`src/rtl/psg_arb_pkg.sv`:
```
// Shared types and constants for the PSG bus arbiter: FSM states, default widths,
// and AY-3-8910 register addresses.
package psg_arb_pkg;

  localparam int REG_W_DEF  = 4;
  localparam int DATA_W_DEF = 8;

  typedef enum logic [2:0] {
    IDLE,
    CPU_WR,
    PLY_ADDR,
    PLY_DATA,
    RESTORE
  } arb_state_t;

  localparam logic [3:0] PSG_TONE_A_FINE  = 4'h0;
  localparam logic [3:0] PSG_NOISE_PERIOD = 4'h6;
  localparam logic [3:0] PSG_MIXER        = 4'h7;
  localparam logic [3:0] PSG_VOL_A        = 4'h8;
  localparam logic [3:0] PSG_ENV_FINE     = 4'hB;
  localparam logic [3:0] PSG_ENV_COARSE   = 4'hC;
  localparam logic [3:0] PSG_ENV_SHAPE    = 4'hD;
  localparam logic [3:0] PSG_IO_A         = 4'hE;
  localparam logic [3:0] PSG_IO_B         = 4'hF;

endpackage

```
`src/rtl/psg_arb_grant.sv`:
```
// CPU/player tie resolution, combinational grant; exactly one side is granted at any time.
// PSG_ARB_ROUND_ROBIN_EN: last-served side loses a tie (flag resets to player); else CPU always wins.
module psg_arb_grant (
`ifdef PSG_ARB_ROUND_ROBIN_EN
  input  logic clk,
  input  logic reset,
  input  logic cpu_accept,
  input  logic ply_accept,
`endif
  input  logic cpu_valid,
  input  logic ply_valid,
  output logic grant_cpu,
  output logic grant_ply
);

  logic prefer_cpu;

`ifdef PSG_ARB_ROUND_ROBIN_EN
  logic last_cpu;

  always_ff @(posedge clk) begin
    if (reset) begin
      last_cpu <= 1'b0;
    end else if (cpu_accept) begin
      last_cpu <= 1'b1;
    end else if (ply_accept) begin
      last_cpu <= 1'b0;
    end
  end

  assign prefer_cpu = !last_cpu;
`else
  assign prefer_cpu = 1'b1;
`endif

  // A lone requester always wins; otherwise (tie or nobody) the preferred side holds the grant.
  assign grant_cpu = cpu_valid ? (prefer_cpu || !ply_valid) : (prefer_cpu && !ply_valid);
  assign grant_ply = !grant_cpu;

endmodule

```
`src/rtl/psg_bus_arbiter.sv`:
```
// Shares the AY-3-8910 register bus between CPU and music player; player pairs become addr+data strobes,
// then the CPU's register selection is restored. Readies only in IDLE. Tie policy: PSG_ARB_ROUND_ROBIN_EN.
module psg_bus_arbiter
  import psg_arb_pkg::*;
#(
  parameter int REG_W  = REG_W_DEF,
  parameter int DATA_W = DATA_W_DEF
) (
  input  logic              clk,
  input  logic              reset,
  input  logic              cpu_valid,
  input  logic              cpu_a0,
  input  logic [DATA_W-1:0] cpu_wrdata,
  output logic              cpu_ready,
  input  logic              ply_valid,
  input  logic [REG_W-1:0]  ply_reg,
  input  logic [DATA_W-1:0] ply_data,
  output logic              ply_ready,
  output logic              psg_wren,
  output logic              psg_a0,
  output logic [DATA_W-1:0] psg_wrdata,
  output logic [REG_W-1:0]  shadow_addr
);

  arb_state_t        state;
  logic              restore_pend;
  logic [REG_W-1:0]  ply_reg_q;
  logic [DATA_W-1:0] ply_data_q;
  logic              grant_cpu;
  logic              grant_ply;
  logic              can_accept;
  logic              cpu_accept;
  logic              ply_accept;

  psg_arb_grant u_grant (
`ifdef PSG_ARB_ROUND_ROBIN_EN
    .clk        (clk),
    .reset      (reset),
    .cpu_accept (cpu_accept),
    .ply_accept (ply_accept),
`endif
    .cpu_valid  (cpu_valid),
    .ply_valid  (ply_valid),
    .grant_cpu  (grant_cpu),
    .grant_ply  (grant_ply)
  );

  assign can_accept = (state == IDLE) && !restore_pend;
  assign cpu_ready  = can_accept && grant_cpu;
  assign ply_ready  = can_accept && grant_ply;
  assign cpu_accept = cpu_valid && cpu_ready;
  assign ply_accept = ply_valid && ply_ready;

  // Outputs are registered together with the state, so psg_wren is high exactly in the strobe states.
  always_ff @(posedge clk) begin
    if (reset) begin
      state        <= IDLE;
      restore_pend <= 1'b1;
      psg_wren     <= 1'b0;
      psg_a0       <= 1'b0;
      psg_wrdata   <= '0;
      shadow_addr  <= '0;
      ply_reg_q    <= '0;
      ply_data_q   <= '0;
    end else begin
      psg_wren   <= 1'b0;
      psg_a0     <= 1'b0;
      psg_wrdata <= '0;
      case (state)
        IDLE: begin
          // The PSG latch survives reset, so it is rewritten before any request is taken.
          if (restore_pend) begin
            state        <= RESTORE;
            restore_pend <= 1'b0;
            psg_wren     <= 1'b1;
            psg_a0       <= 1'b1;
            psg_wrdata   <= DATA_W'(shadow_addr);
          end else if (cpu_accept) begin
            state      <= CPU_WR;
            psg_wren   <= 1'b1;
            psg_a0     <= cpu_a0;
            psg_wrdata <= cpu_wrdata;
            if (cpu_a0) begin
              shadow_addr <= cpu_wrdata[REG_W-1:0];
            end
          end else if (ply_accept) begin
            state      <= PLY_ADDR;
            ply_reg_q  <= ply_reg;
            ply_data_q <= ply_data;
            psg_wren   <= 1'b1;
            psg_a0     <= 1'b1;
            psg_wrdata <= DATA_W'(ply_reg);
          end
        end
        PLY_ADDR: begin
          state      <= PLY_DATA;
          psg_wren   <= 1'b1;
          psg_wrdata <= ply_data_q;
        end
        PLY_DATA: begin
          if (ply_reg_q != shadow_addr) begin
            state      <= RESTORE;
            psg_wren   <= 1'b1;
            psg_a0     <= 1'b1;
            psg_wrdata <= DATA_W'(shadow_addr);
          end else begin
            state <= IDLE;
          end
        end
        default: state <= IDLE;
      endcase
    end
  end

endmodule

```
`config.mk`:
```
export PLATFORM = ihp-sg13g2
export DESIGN_NAME = psg_bus_arbiter
export DESIGN_NICKNAME = d
export VERILOG_FILES = /design/src/rtl/psg_arb_pkg.sv /design/src/rtl/psg_arb_grant.sv /design/src/rtl/psg_bus_arbiter.sv
export SDC_FILE = /design/constraint.sdc
export NUM_CORES = 1
export LEC_CHECK = 0
export BUFFER_PORTS_ARGS = -buffer_cell sg13g2_buf_2
export CORE_ASPECT_RATIO = 1.25
export CORE_MARGIN = 22
export CORE_UTILIZATION = 38
export CTS_CLUSTER_DIAMETER = 80
export DETAILED_ROUTE_END_ITERATION = 6
export GPL_ROUTABILITY_DRIVEN = 0
export GPL_TIMING_DRIVEN = 1
export PLACE_DENSITY = 0.58
export SYNTH_ARGS = -nofsm -noshare
export SYNTH_HDL_FRONTEND = slang
export SYNTH_SLANG_ARGS = --single-unit
```
`constraint.sdc`:
```
create_clock -name clk -period 1.31 [get_ports clk]
set_input_delay 0.131 -clock clk [delete_from_list [all_inputs] [get_ports clk]]
set_output_delay 0.131 -clock clk [all_outputs]
set_load 0.02 [all_outputs]
```
==> run_results.csv, run 1 <==
group,metric,value,unit
status,outcome,"completed",
floorplan,tap_cells,0,
clock_network,cts.sink_count,30,
yosys,netlist_area_before_placement,2670,sq um
route,post-route-drc-count,0,
global_route,grt_pass1_wl,8250,um
route,vias_per_cell,5.09,
clock_network,worst_skew_pair.late_latency,220,ps
clock_network,ctsHtreeMaxLevel,3,
timing,max_freq,812,MHz
route,routed_wire_length_on_metal3,2060,um
yosys,synth_area_per_cell,16.7,sq um
route,initialDrtViolationCount,62,
yosys,synth_largest_type_area_fraction,0.550,
placement,place_ws,219,ps
route,route.layer.metal2.wl,3110,um
floorplan,initial_core_util,0.393,
yosys,netlist-cell-type-count,26,
timing,worstMarginPinSlew,268,ps
timing,drv_fanout,0,
worst_setup_path,critical_path.startpoint_type,"register",
floorplan,floorplan.io_pins,41,
route,postRouteAntennaNets,0,
worst_setup_path,worst_path_max_delay_cell,"sg13g2_dfrbpq_1",
power,cellPowerDensity,589,nW/um^2
placement,placedInstanceArea,3230,sq um
final_layout,syn_to_final_growth,26.5,%
route,post_drt_wl_per_cell,21.4,um
worst_setup_path,crit_fanout,8,
worst_setup_path,critical_path_required,1180,ps
floorplan,placement_rows,24,
placement,hpwl,4160,um
worst_setup_path,signal_arrival_time_at_the_worst_endpoint,1100,ps
global_route,via_count_of_the_first_global_routing_pass,1343,
timing,total_of_endpoints_with_negative_setup_slack_in_the_final_report,0,
worst_setup_path,endpoint_kind,"output pin",
clock_network,clk_path_buf_depth,2,
worst_setup_path,critical-path-max-stage-delay,220,ps
clock_network,cts.reportedPaths.clkPinSlew,40,ps
final_layout,finish.instance_area,3380,sq um
timing,final-hold-violation-count,0,
worst_setup_path,critPathKind,"register to output pin",
timing,final_max_slew_viol_count,0,
timing,finalWorstSetupSlack,78.7,ps
yosys,yosys.cell_count.top_type,"sg13g2_dfrbpq_1",
timing,layout_worst_path_cycle_share,0.940,
yosys,synth-seq-area-share,0.550,
floorplan,die_height,138,um
route,route.metal4.wl,39,um
floorplan,die_footprint,16400,sq um
clock_network,cts_tree,"built",
global_route,overflow,0,
final_layout,finalNetCount,268,
min_path,hold_class,"primary input to register",
power,total_leakage_power,0.220,uW
timing,period_needed,1230,ps
floorplan,core_box_area,6790,sq um
worst_setup_path,crit_path_cell_trace,"nor4_2 > nand2_1 > inv_4 > buf_2 > buf_2",
yosys,synth_commonest_cells,"sg13g2_dfrbpq_1, sg13g2_nand2_1, sg13g2_a21oi_1",
worst_setup_path,crit_path_frequent_cell,"sg13g2_buf_2",
timing,relSlewSlack,0.893,
yosys,top_cells_by_area_in_the_synthesized_netlist,"sg13g2_dfrbpq_1, sg13g2_nand2_1, sg13g2_a21oi_1",
job,max_capacitance_violation_total,0,
route,drt-pass1-iter-count,4,
final_layout,antenna-diode-count,0,
route,drt-total-wl,5210,um
power,irDropWorstVdd,3270,uV
global_route,all_layer_global_routing_usage,0.0469,
clock_network,ctsRootBufferMaster,"sg13g2_buf_4",
yosys,yosys_warnings,1,
placement,portBuffers,40,
yosys,synth_largest_area_cell,"sg13g2_dfrbpq_1",
clock_network,cts_buffers,9,
route,overall_via_count_from_detail_route,1238,
yosys,syn_inst,160,
floorplan,chipWidth,119,um
yosys,synth.ff_latch_count,30,
final_layout,share_of_layout_cells_above_drive_strength_1,0.214,
global_route,grt_max_degree,9,
yosys,synth-main-ff-cell,"sg13g2_dfrbpq_1",
global_route,number_of_antenna_violations_at_the_first_check_in_global_routing,0,
timing,worst_clk_skew,4.69,ps
-- layer usage --
layer   vias to the layer above  global-route usage  share of wire
Metal5                        -                   0              0
Metal4                        0                   0         0.0075
Metal3                        9              0.0680           0.40
Metal2                      529               0.126           0.60
Metal1                      700                   -              -
-- path summary, 6_finish.rpt --
kind,slack [ps],start,cells past startpoint,to
max reg2reg,120,restore_pend,5,shadow_addr[2]
min,80,ply_data[7],3,ply_data_q[7]
max,80,restore_pend,5,ply_ready
min reg2reg,300,ply_data_q[0],2,ply_data_q[0]
-- report_power, final --
part / total, uW / switching [uW] / internal, uW
combinational: 205 / 119 / 85.7
sequential: 1320 / 20.3 / 1300
clock: 469 / 214 / 255
total: 1990 / 353 / 1640
-- area by class of cell --
class	instances	area (sq um)
Sequential cell	30	1470
Clock inverter	2	10.9
Clock buffer	9	131
Timing Repair Buffer	50	437
Inverter	13	76.2
Tie cell	30	218
Multi-Input combinational cell	109	1040
Fill cell	430	3410
-- logic make-up after synthesis --
| group | count (synthesis) | synth area share |
|---|---|---|
| and+or+nand+nor | 64 | 0.208 |
| buffers and inverters | 20 | 0.0591 |
| xor gates and xnor gates | 4 | 0.0217 |
| muxes | 4 | 0.0272 |
| DFF | 30 | 0.550 |
| other | 1 | 0.00272 |
| AOI/OAI and AO/OA | 37 | 0.132 |
-- what timing repair did --
action	in CTS	in global routing
hold buffers	0	0
setup buffers	0	1
endpoints found under the setup margin	0	1
hold endpoints to repair	0	0
gates resized for setup	0	2
-- critical path, delay by kind of cell (launching register included) --
kind | cells | cell delay [ps]
and+or+nand+nor | 2 | 350
buffers and inverters | 3 | 310
DFF | 1 | 220
-- sequential cells by signal, summed over array words and instances (netlist names) --
signal / cells
state: 3
psg_wren: 1
psg_wrdata: 8
ply_data_q: 8
psg_a0: 1
ply_reg_q: 4
restore_pend: 1
shadow_addr: 4
-- cells in the final DEF, fill, tap and decap left out, types with 5 or more instances in the layout --
cell type | synthesis | final
sg13g2_a21oi_1 | 20 | 20
sg13g2_a22oi_1 | 5 | 5
sg13g2_buf_1 | 4 | 9
sg13g2_buf_2 | 1 | 41
sg13g2_buf_4 | 0 | 9
sg13g2_dfrbpq_1 | 30 | 30
sg13g2_inv_1 | 12 | 14
sg13g2_nand2_1 | 29 | 29
sg13g2_nor2_1 | 9 | 9
sg13g2_nor2b_1 | 5 | 5
sg13g2_nor4_1 | 5 | 5
sg13g2_o21ai_1 | 10 | 10
sg13g2_tiehi | 1 | 30
-- through the flow --
step | TNS [ps] | util | hold slack (ps) | std cells | power, uW
floorplan | 0 | - | 237 | 189 | 1460
global placement | 0 | 0.475 | 286 | 231 | 1530
detailed placement | 0 | 0.475 | 293 | 231 | 1530
CTS | 0 | 0.496 | 72.9 | 242 | 2000
global route | -30.8 | 0.498 | 73.2 | 243 | 2070
finish | 0 | 0.498 | 81.9 | 243 | 1990
Power figures use the tool's default switching activity.
==> inputs of run 2 (changes only) <==
ABC_AREA = 1   (was default)
==> run 2 against run 1 <==
Power up 4.6%. Cell count fell by 2.1%. Die area shrank 3.3%. Largest cell class unchanged. Highest routed layer unchanged.
==> run_results.csv, run 2 <==
group,metric,value,unit
job,max_capacitance_violation_total,0,
yosys,synth_largest_area_cell,"sg13g2_dfrbpq_1",
floorplan,core_box_area,6620,sq um
final_layout,antenna-diode-count,0,
timing,max_freq,847,MHz
global_route,number_of_antenna_violations_at_the_first_check_in_global_routing,0,
timing,finalWorstSetupSlack,130,ps
route,vias_per_cell,4.89,
final_layout,syn_to_final_growth,28.1,%
yosys,synth_mux_area_frac,0,
timing,worstMarginPinSlew,309,ps
global_route,grtUsagemetal3,0.0817,
route,postRouteAntennaNets,0,
clock_network,cts.sink_count,30,
power,cellPowerDensity,640,nW/um^2
power,report.power.total,2080,uW
global_route,grt_max_degree,9,
min_path,hold_class,"primary input to register",
worst_setup_path,crit_fanout,8,
global_route,grt_pass1_wl,7860,um
floorplan,die_footprint,15900,sq um
worst_setup_path,endpoint_kind,"output pin",
timing,worst_clk_skew,4.47,ps
clock_network,ctsRootBufferMaster,"sg13g2_buf_4",
floorplan,initial_core_util,0.384,
yosys,yosys_warnings,1,
worst_setup_path,signal_arrival_time_at_the_worst_endpoint,1050,ps
yosys,synth-seq-area-share,0.579,
worst_setup_path,critical_path.startpoint_type,"register",
final_layout,fillCellCount,420,
timing,final-hold-violation-count,0,
yosys,netlist-cell-type-count,19,
clock_network,cts.repair.resized,0,
yosys,yosys.cell_count.top_type,"sg13g2_dfrbpq_1",
final_layout,register_area,1470,sq um
clock_network,clk_path_buf_depth,2,
timing,grt_setup_unrepaired,"false",
placement,hpwl,4200,um
yosys,synth_compound_gate_area_share,0.169,
route,post_drt_wl_per_cell,21.5,um
worst_setup_path,crit_path_cell_trace,"nor3_2 > nand3_1 > buf_1 > inv_1 > buf_2",
timing,setup_total_negative_slack,0,ps
clock_network,worst_skew_pair.late_latency,220,ps
yosys,synth-main-ff-cell,"sg13g2_dfrbpq_1",
timing,total_of_endpoints_with_negative_setup_slack_in_the_final_report,0,
clock_network,post-cts-setup-buffer-count,0,
worst_setup_path,critical_path_required,1180,ps
yosys,syn_inst,155,
route,drt-total-wl,5110,um
clock_network,ctsHtreeMaxLevel,3,
final_layout,biggestRegsByFlops,"ply_data_q x8, psg_wrdata x8",
floorplan,floorplan.io_pins,41,
final_layout,layout.cells.most_common,"sg13g2_buf_2",
floorplan,chipWidth,117,um
floorplan,tap_cells,0,
power,irDropWorstVdd,2030,uV
global_route,grtUsagemetal4,0,
timing,relSlewSlack,0.877,
route,drt-pass1-iter-count,4,
timing,period_needed,1180,ps
yosys,synth_commonest_cells,"sg13g2_dfrbpq_1, sg13g2_a21oi_1, sg13g2_inv_1",
route,initialDrtViolationCount,50,
yosys,synth.ff_latch_count,30,
final_layout,footprint_of_the_multi_input_gates,875,sq um
worst_setup_path,worst_path_max_delay_cell,"sg13g2_dfrbpq_1",
placement,place_ws,179,ps
timing,layout_worst_path_cycle_share,0.901,
yosys,post_synth_xor_area_fraction,0.0229,
final_layout,finish.instance_area,3250,sq um
clock_network,hold_buffers,0,
timing,drv_fanout,0,
global_route,grt_util_metal2,0.123,
yosys,largest_family_of_logic_cells_by_synthesized_area,"compound AO/OA/AOI/OAI gates",
yosys,synth_simple_gate_area_frac,0.152,
final_layout,share_of_layout_cells_above_drive_strength_1,0.218,
global_route,grt-busiest-layer,"Metal2",
clock_network,cts_tree,"built",
yosys,synth_area_per_cell,16.4,sq um
final_layout,layout_common_cells,"sg13g2_buf_2, sg13g2_dfrbpq_1, sg13g2_tiehi",
final_layout,finalNetCount,263,
route,overall_via_count_from_detail_route,1164,
global_route,overflow,0,
worst_setup_path,critical-path-max-stage-delay,190,ps
timing,final_max_slew_viol_count,0,
status,outcome,"completed",
clock_network,cts.reportedPaths.clkPinSlew,40,ps
global_route,all_layer_global_routing_usage,0.0496,
floorplan,placement_rows,24,
power,total_leakage_power,0.220,uW
yosys,top_cells_by_area_in_the_synthesized_netlist,"sg13g2_dfrbpq_1, sg13g2_a21oi_1, sg13g2_o21ai_1",
placement,portBuffers,40,
clock_network,cts_buffers,9,
worst_setup_path,critPathKind,"register to output pin",
yosys,synth_largest_type_area_fraction,0.579,
route,post-route-drc-count,0,
yosys,netlist_area_before_placement,2540,sq um
global_route,via_count_of_the_first_global_routing_pass,1232,
placement,placedInstanceArea,3110,sq um
floorplan,die_height,135,um
-- run 2: changes by cell type in the layout (fill, tap and decap cells not counted), sizes merged, moves of 5 or more --
cell | before | now
nor4 | 6 | 0
nand2 | 29 | 12
inv | 15 | 22
nor2b | 5 | 11
a21oi | 20 | 25
o21ai | 10 | 16
nor2 | 9 | 16
-- run 2: stage by stage --
| stage | std cells | util | hold WS [ps] |
|---|---|---|---|
| after floorplan | 184 | - | 254 |
| after global placement | 227 | 0.470 | 277 |
| after detailed placement | 227 | 0.470 | 279 |
| after CTS | 238 | 0.492 | 88.8 |
| after global routing | 238 | 0.492 | 86.8 |
| final | 238 | 0.492 | 99.6 |
-- run 2: power breakdown --
group	internal (uW)	switching [uW]
combinational	98.8	160
clock	255	216
sequential	1330	21.9
-- run 2: cell type report --
class | count | share of cell area
clock buffer | 9 | 0.0402
timing repair buffer | 50 | 0.134
clock inverter | 2 | 0.00335
tie | 30 | 0.0669
sequential | 30 | 0.452
multi-input combinational | 97 | 0.269
inverter | 20 | 0.0351
-- run 2: layer usage --
metal / part of all wire / up-vias / wire, um
Metal5: 0 / - / 0
Metal4: 0.0053 / 0 / 27
Metal3: 0.47 / 9 / 2390
Metal2: 0.53 / 487 / 2700
Metal1: - / 668 / -
-- run 2: worst paths after layout --
check / from / end / slack (ps) / cells after the start
setup / recovery: state[2] / ply_ready / 130 / 5
hold / removal: cpu_wrdata[5] / psg_wrdata[5] / 100 / 3
setup reg to reg: state[2] / ply_data_q[3] / 180 / 6
hold reg to reg: ply_data_q[7] / ply_data_q[7] / 290 / 2
-- run 2: worst max-delay path, delay by kind of cell, from the launching register on --
kind                   cells  cell delay (ps)
flip-flops                 1              190
buffers and inverters      3              330
AND/OR/NAND/NOR            2              310
-- run 2: logic make-up (layout without fill, tap and decap cells) --
logic type      Yosys count  in the layout
simple gates             47             47
compound gates           46             46
flops                    30             30
buf+inv                  27             81
xor+xnor                  4              4
other cells               1             30
==> inputs of run 3 (changes only) <==
CELL_PAD_IN_SITES_DETAIL_PLACEMENT = 0   (was default)
CELL_PAD_IN_SITES_GLOBAL_PLACEMENT = 1   (was default)
PLACE_DENSITY = 0.73   (was 0.58)
==> run 3 against run 2 <==
Cell count increased by 2.1%. First-iteration DRC count increased by 62%. Die area unchanged. Power increased by 1.1%. Worst hold slack improved by 5.7 ps. Setup slack got worse by 17 ps. Final area increased by 1.2%. Register-to-register slack got worse by 50 ps.
==> run_results.csv, run 3 (same netlist as run 2, synthesis figures left out) <==
group,metric,value,unit
placement,portBuffers,40,
power,power.share.clock,0.225,
clock_network,cts_tree,"built",
global_route,grt_max_degree,9,
power,cellPowerDensity,640,nW/um^2
worst_setup_path,crit_path_frequent_cell,"sg13g2_buf_2",
job,max_capacitance_violation_total,0,
global_route,grt_util_metal2,0.151,
timing,setup_total_negative_slack,0,ps
worst_setup_path,critical_path_required,1180,ps
final_layout,antenna-diode-count,0,
timing,period_needed,1200,ps
worst_setup_path,endpoint_kind,"output pin",
global_route,overflow,0,
timing,relSlewSlack,0.898,
global_route,grtUsagemetal3,0.0658,
route,post-route-drc-count,0,
final_layout,finalNetCount,268,
worst_setup_path,signal_arrival_time_at_the_worst_endpoint,1070,ps
floorplan,core_box_area,6620,sq um
power,cell_internal_pwr,1690,uW
min_path,hold_class,"primary input to register",
power,net-switching-power,413,uW
floorplan,die_height,135,um
timing,holdWs,105,ps
global_route,grtUsagemetal4,0,
status,outcome,"completed",
placement,place_ws,225,ps
timing,total_of_endpoints_with_negative_setup_slack_in_the_final_report,0,
power,combPwrFrac,0.132,
floorplan,floorplan.io_pins,41,
timing,finalWorstSetupSlack,113,ps
timing,drv_fanout,0,
route,routed_wire_length_on_metal3,2100,um
worst_setup_path,crit_fanout,7,
clock_network,ctsRootBufferMaster,"sg13g2_buf_4",
worst_setup_path,worst_path_max_delay_cell,"sg13g2_dfrbpq_1",
timing,final_max_slew_viol_count,0,
global_route,grt-busiest-layer,"Metal2",
timing,worstMarginPinSlew,256,ps
final_layout,layout_common_cells,"sg13g2_buf_2, sg13g2_dfrbpq_1, sg13g2_tiehi",
clock_network,cts.reportedPaths.clkPinSlew,40,ps
clock_network,cts_buffers,9,
global_route,number_of_antenna_violations_at_the_first_check_in_global_routing,0,
timing,worst_clk_skew,6.75,ps
floorplan,placement_rows,24,
global_route,via_count_of_the_first_global_routing_pass,1268,
route,vias_per_cell,4.97,
worst_setup_path,critical_path.startpoint_type,"register",
route,overall_via_count_from_detail_route,1208,
worst_setup_path,crit_path_cell_trace,"nor3_2 > nand3_1 > buf_2 > buf_1 > inv_1 > buf_2",
power,swShare,0.196,
power,report.power.total,2110,uW
floorplan,chipWidth,117,um
final_layout,syn_to_final_growth,29.6,%
clock_network,hold_buffers,0,
worst_setup_path,critical-path-max-stage-delay,200,ps
timing,layout_worst_path_cycle_share,0.914,
timing,final-hold-violation-count,0,
clock_network,cts.sink_count,30,
final_layout,layout.cells.most_common,"sg13g2_buf_2",
floorplan,tap_cells,0,
clock_network,clk_path_buf_depth,2,
clock_network,ctsHtreeMaxLevel,3,
final_layout,share_of_layout_cells_above_drive_strength_1,0.218,
route,post_drt_wl_per_cell,22.6,um
route,route.layer.metal2.wl,3290,um
timing,max_freq,835,MHz
timing,grt_setup_unrepaired,"false",
global_route,all_layer_global_routing_usage,0.0509,
route,drt-total-wl,5480,um
placement,hpwl,4500,um
final_layout,layoutNonFillerInstCount,243,
worst_setup_path,worst-r2r-setup-slack,130,ps
floorplan,initial_core_util,0.384,
route,drt-pass1-iter-count,6,
global_route,grt_pass1_wl,8370,um
power,power_frac_seq,0.643,
power,irDropWorstVdd,3950,uV
floorplan,die_footprint,15900,sq um
final_layout,biggestRegsByFlops,"ply_data_q x8, psg_wrdata x8",
route,postRouteAntennaNets,0,
route,initialDrtViolationCount,81,
worst_setup_path,critPathKind,"register to output pin",
clock_network,worst_skew_pair.late_latency,220,ps
route,route.metal4.wl,97,um
power,total_leakage_power,0.215,uW
placement,placedCellCount,228,
[run 3: worst paths after layout]
path,from,endpoint,cells past startpoint
worst max-delay path,state[0],ply_ready,6
worst min-delay path,cpu_wrdata[7],psg_wrdata[7],3
worst min register to register,ply_data_q[7],ply_data_q[7],2
worst max register to register,state[0],shadow_addr[0],8
[run 3: routing by layer]
layer   vias up  share of wire
Metal3       18           0.38
Metal2      513           0.60
Metal5        -              0
Metal1      677              -
Metal4        0          0.018
[run 3: metrics by stage]
stage / utilization / cell area, sq um
4_1_cts: 0.493 / 3260
6_report: 0.497 / 3290
5_1_grt: 0.497 / 3290
3_5_place_dp: 0.471 / 3120
3_3_place_gp: 0.471 / 3120
2_1_floorplan: - / 2750
[run 3: layout make-up]
cell class / instances / area [sq um]
Inverter: 20 / 114
Sequential cell: 30 / 1470
Tie cell: 30 / 218
Clock buffer: 9 / 131
Fill cell: 423 / 3330
Multi-Input combinational cell: 97 / 875
Clock inverter: 2 / 10.9
Timing Repair Buffer: 55 / 474
[run 3: repair_timing]
action,4_1_cts,5_1_grt
pin swaps,0,2
setup buffers,0,4
endpoints found under the setup margin,1,1
resized for setup,1,0
[run 3: power groups by stage]
| stage | registers, uW | logic, uW | clock network (uW) |
|---|---|---|---|
| global placement | 1370 | 258 | 0 |
| finish | 1350 | 278 | 475 |
| detailed placement | 1370 | 264 | 0 |
| floorplan | 1380 | 148 | 0 |
| global route | 1360 | 309 | 528 |
| CTS | 1350 | 265 | 489 |
[run 3: worst max-delay path: cells and delay by family, from the launching register on]
family                 cells  cell delay (ps)
buffers and inverters      4              400
and+or+nand+nor            2              260
DFF                        1              200
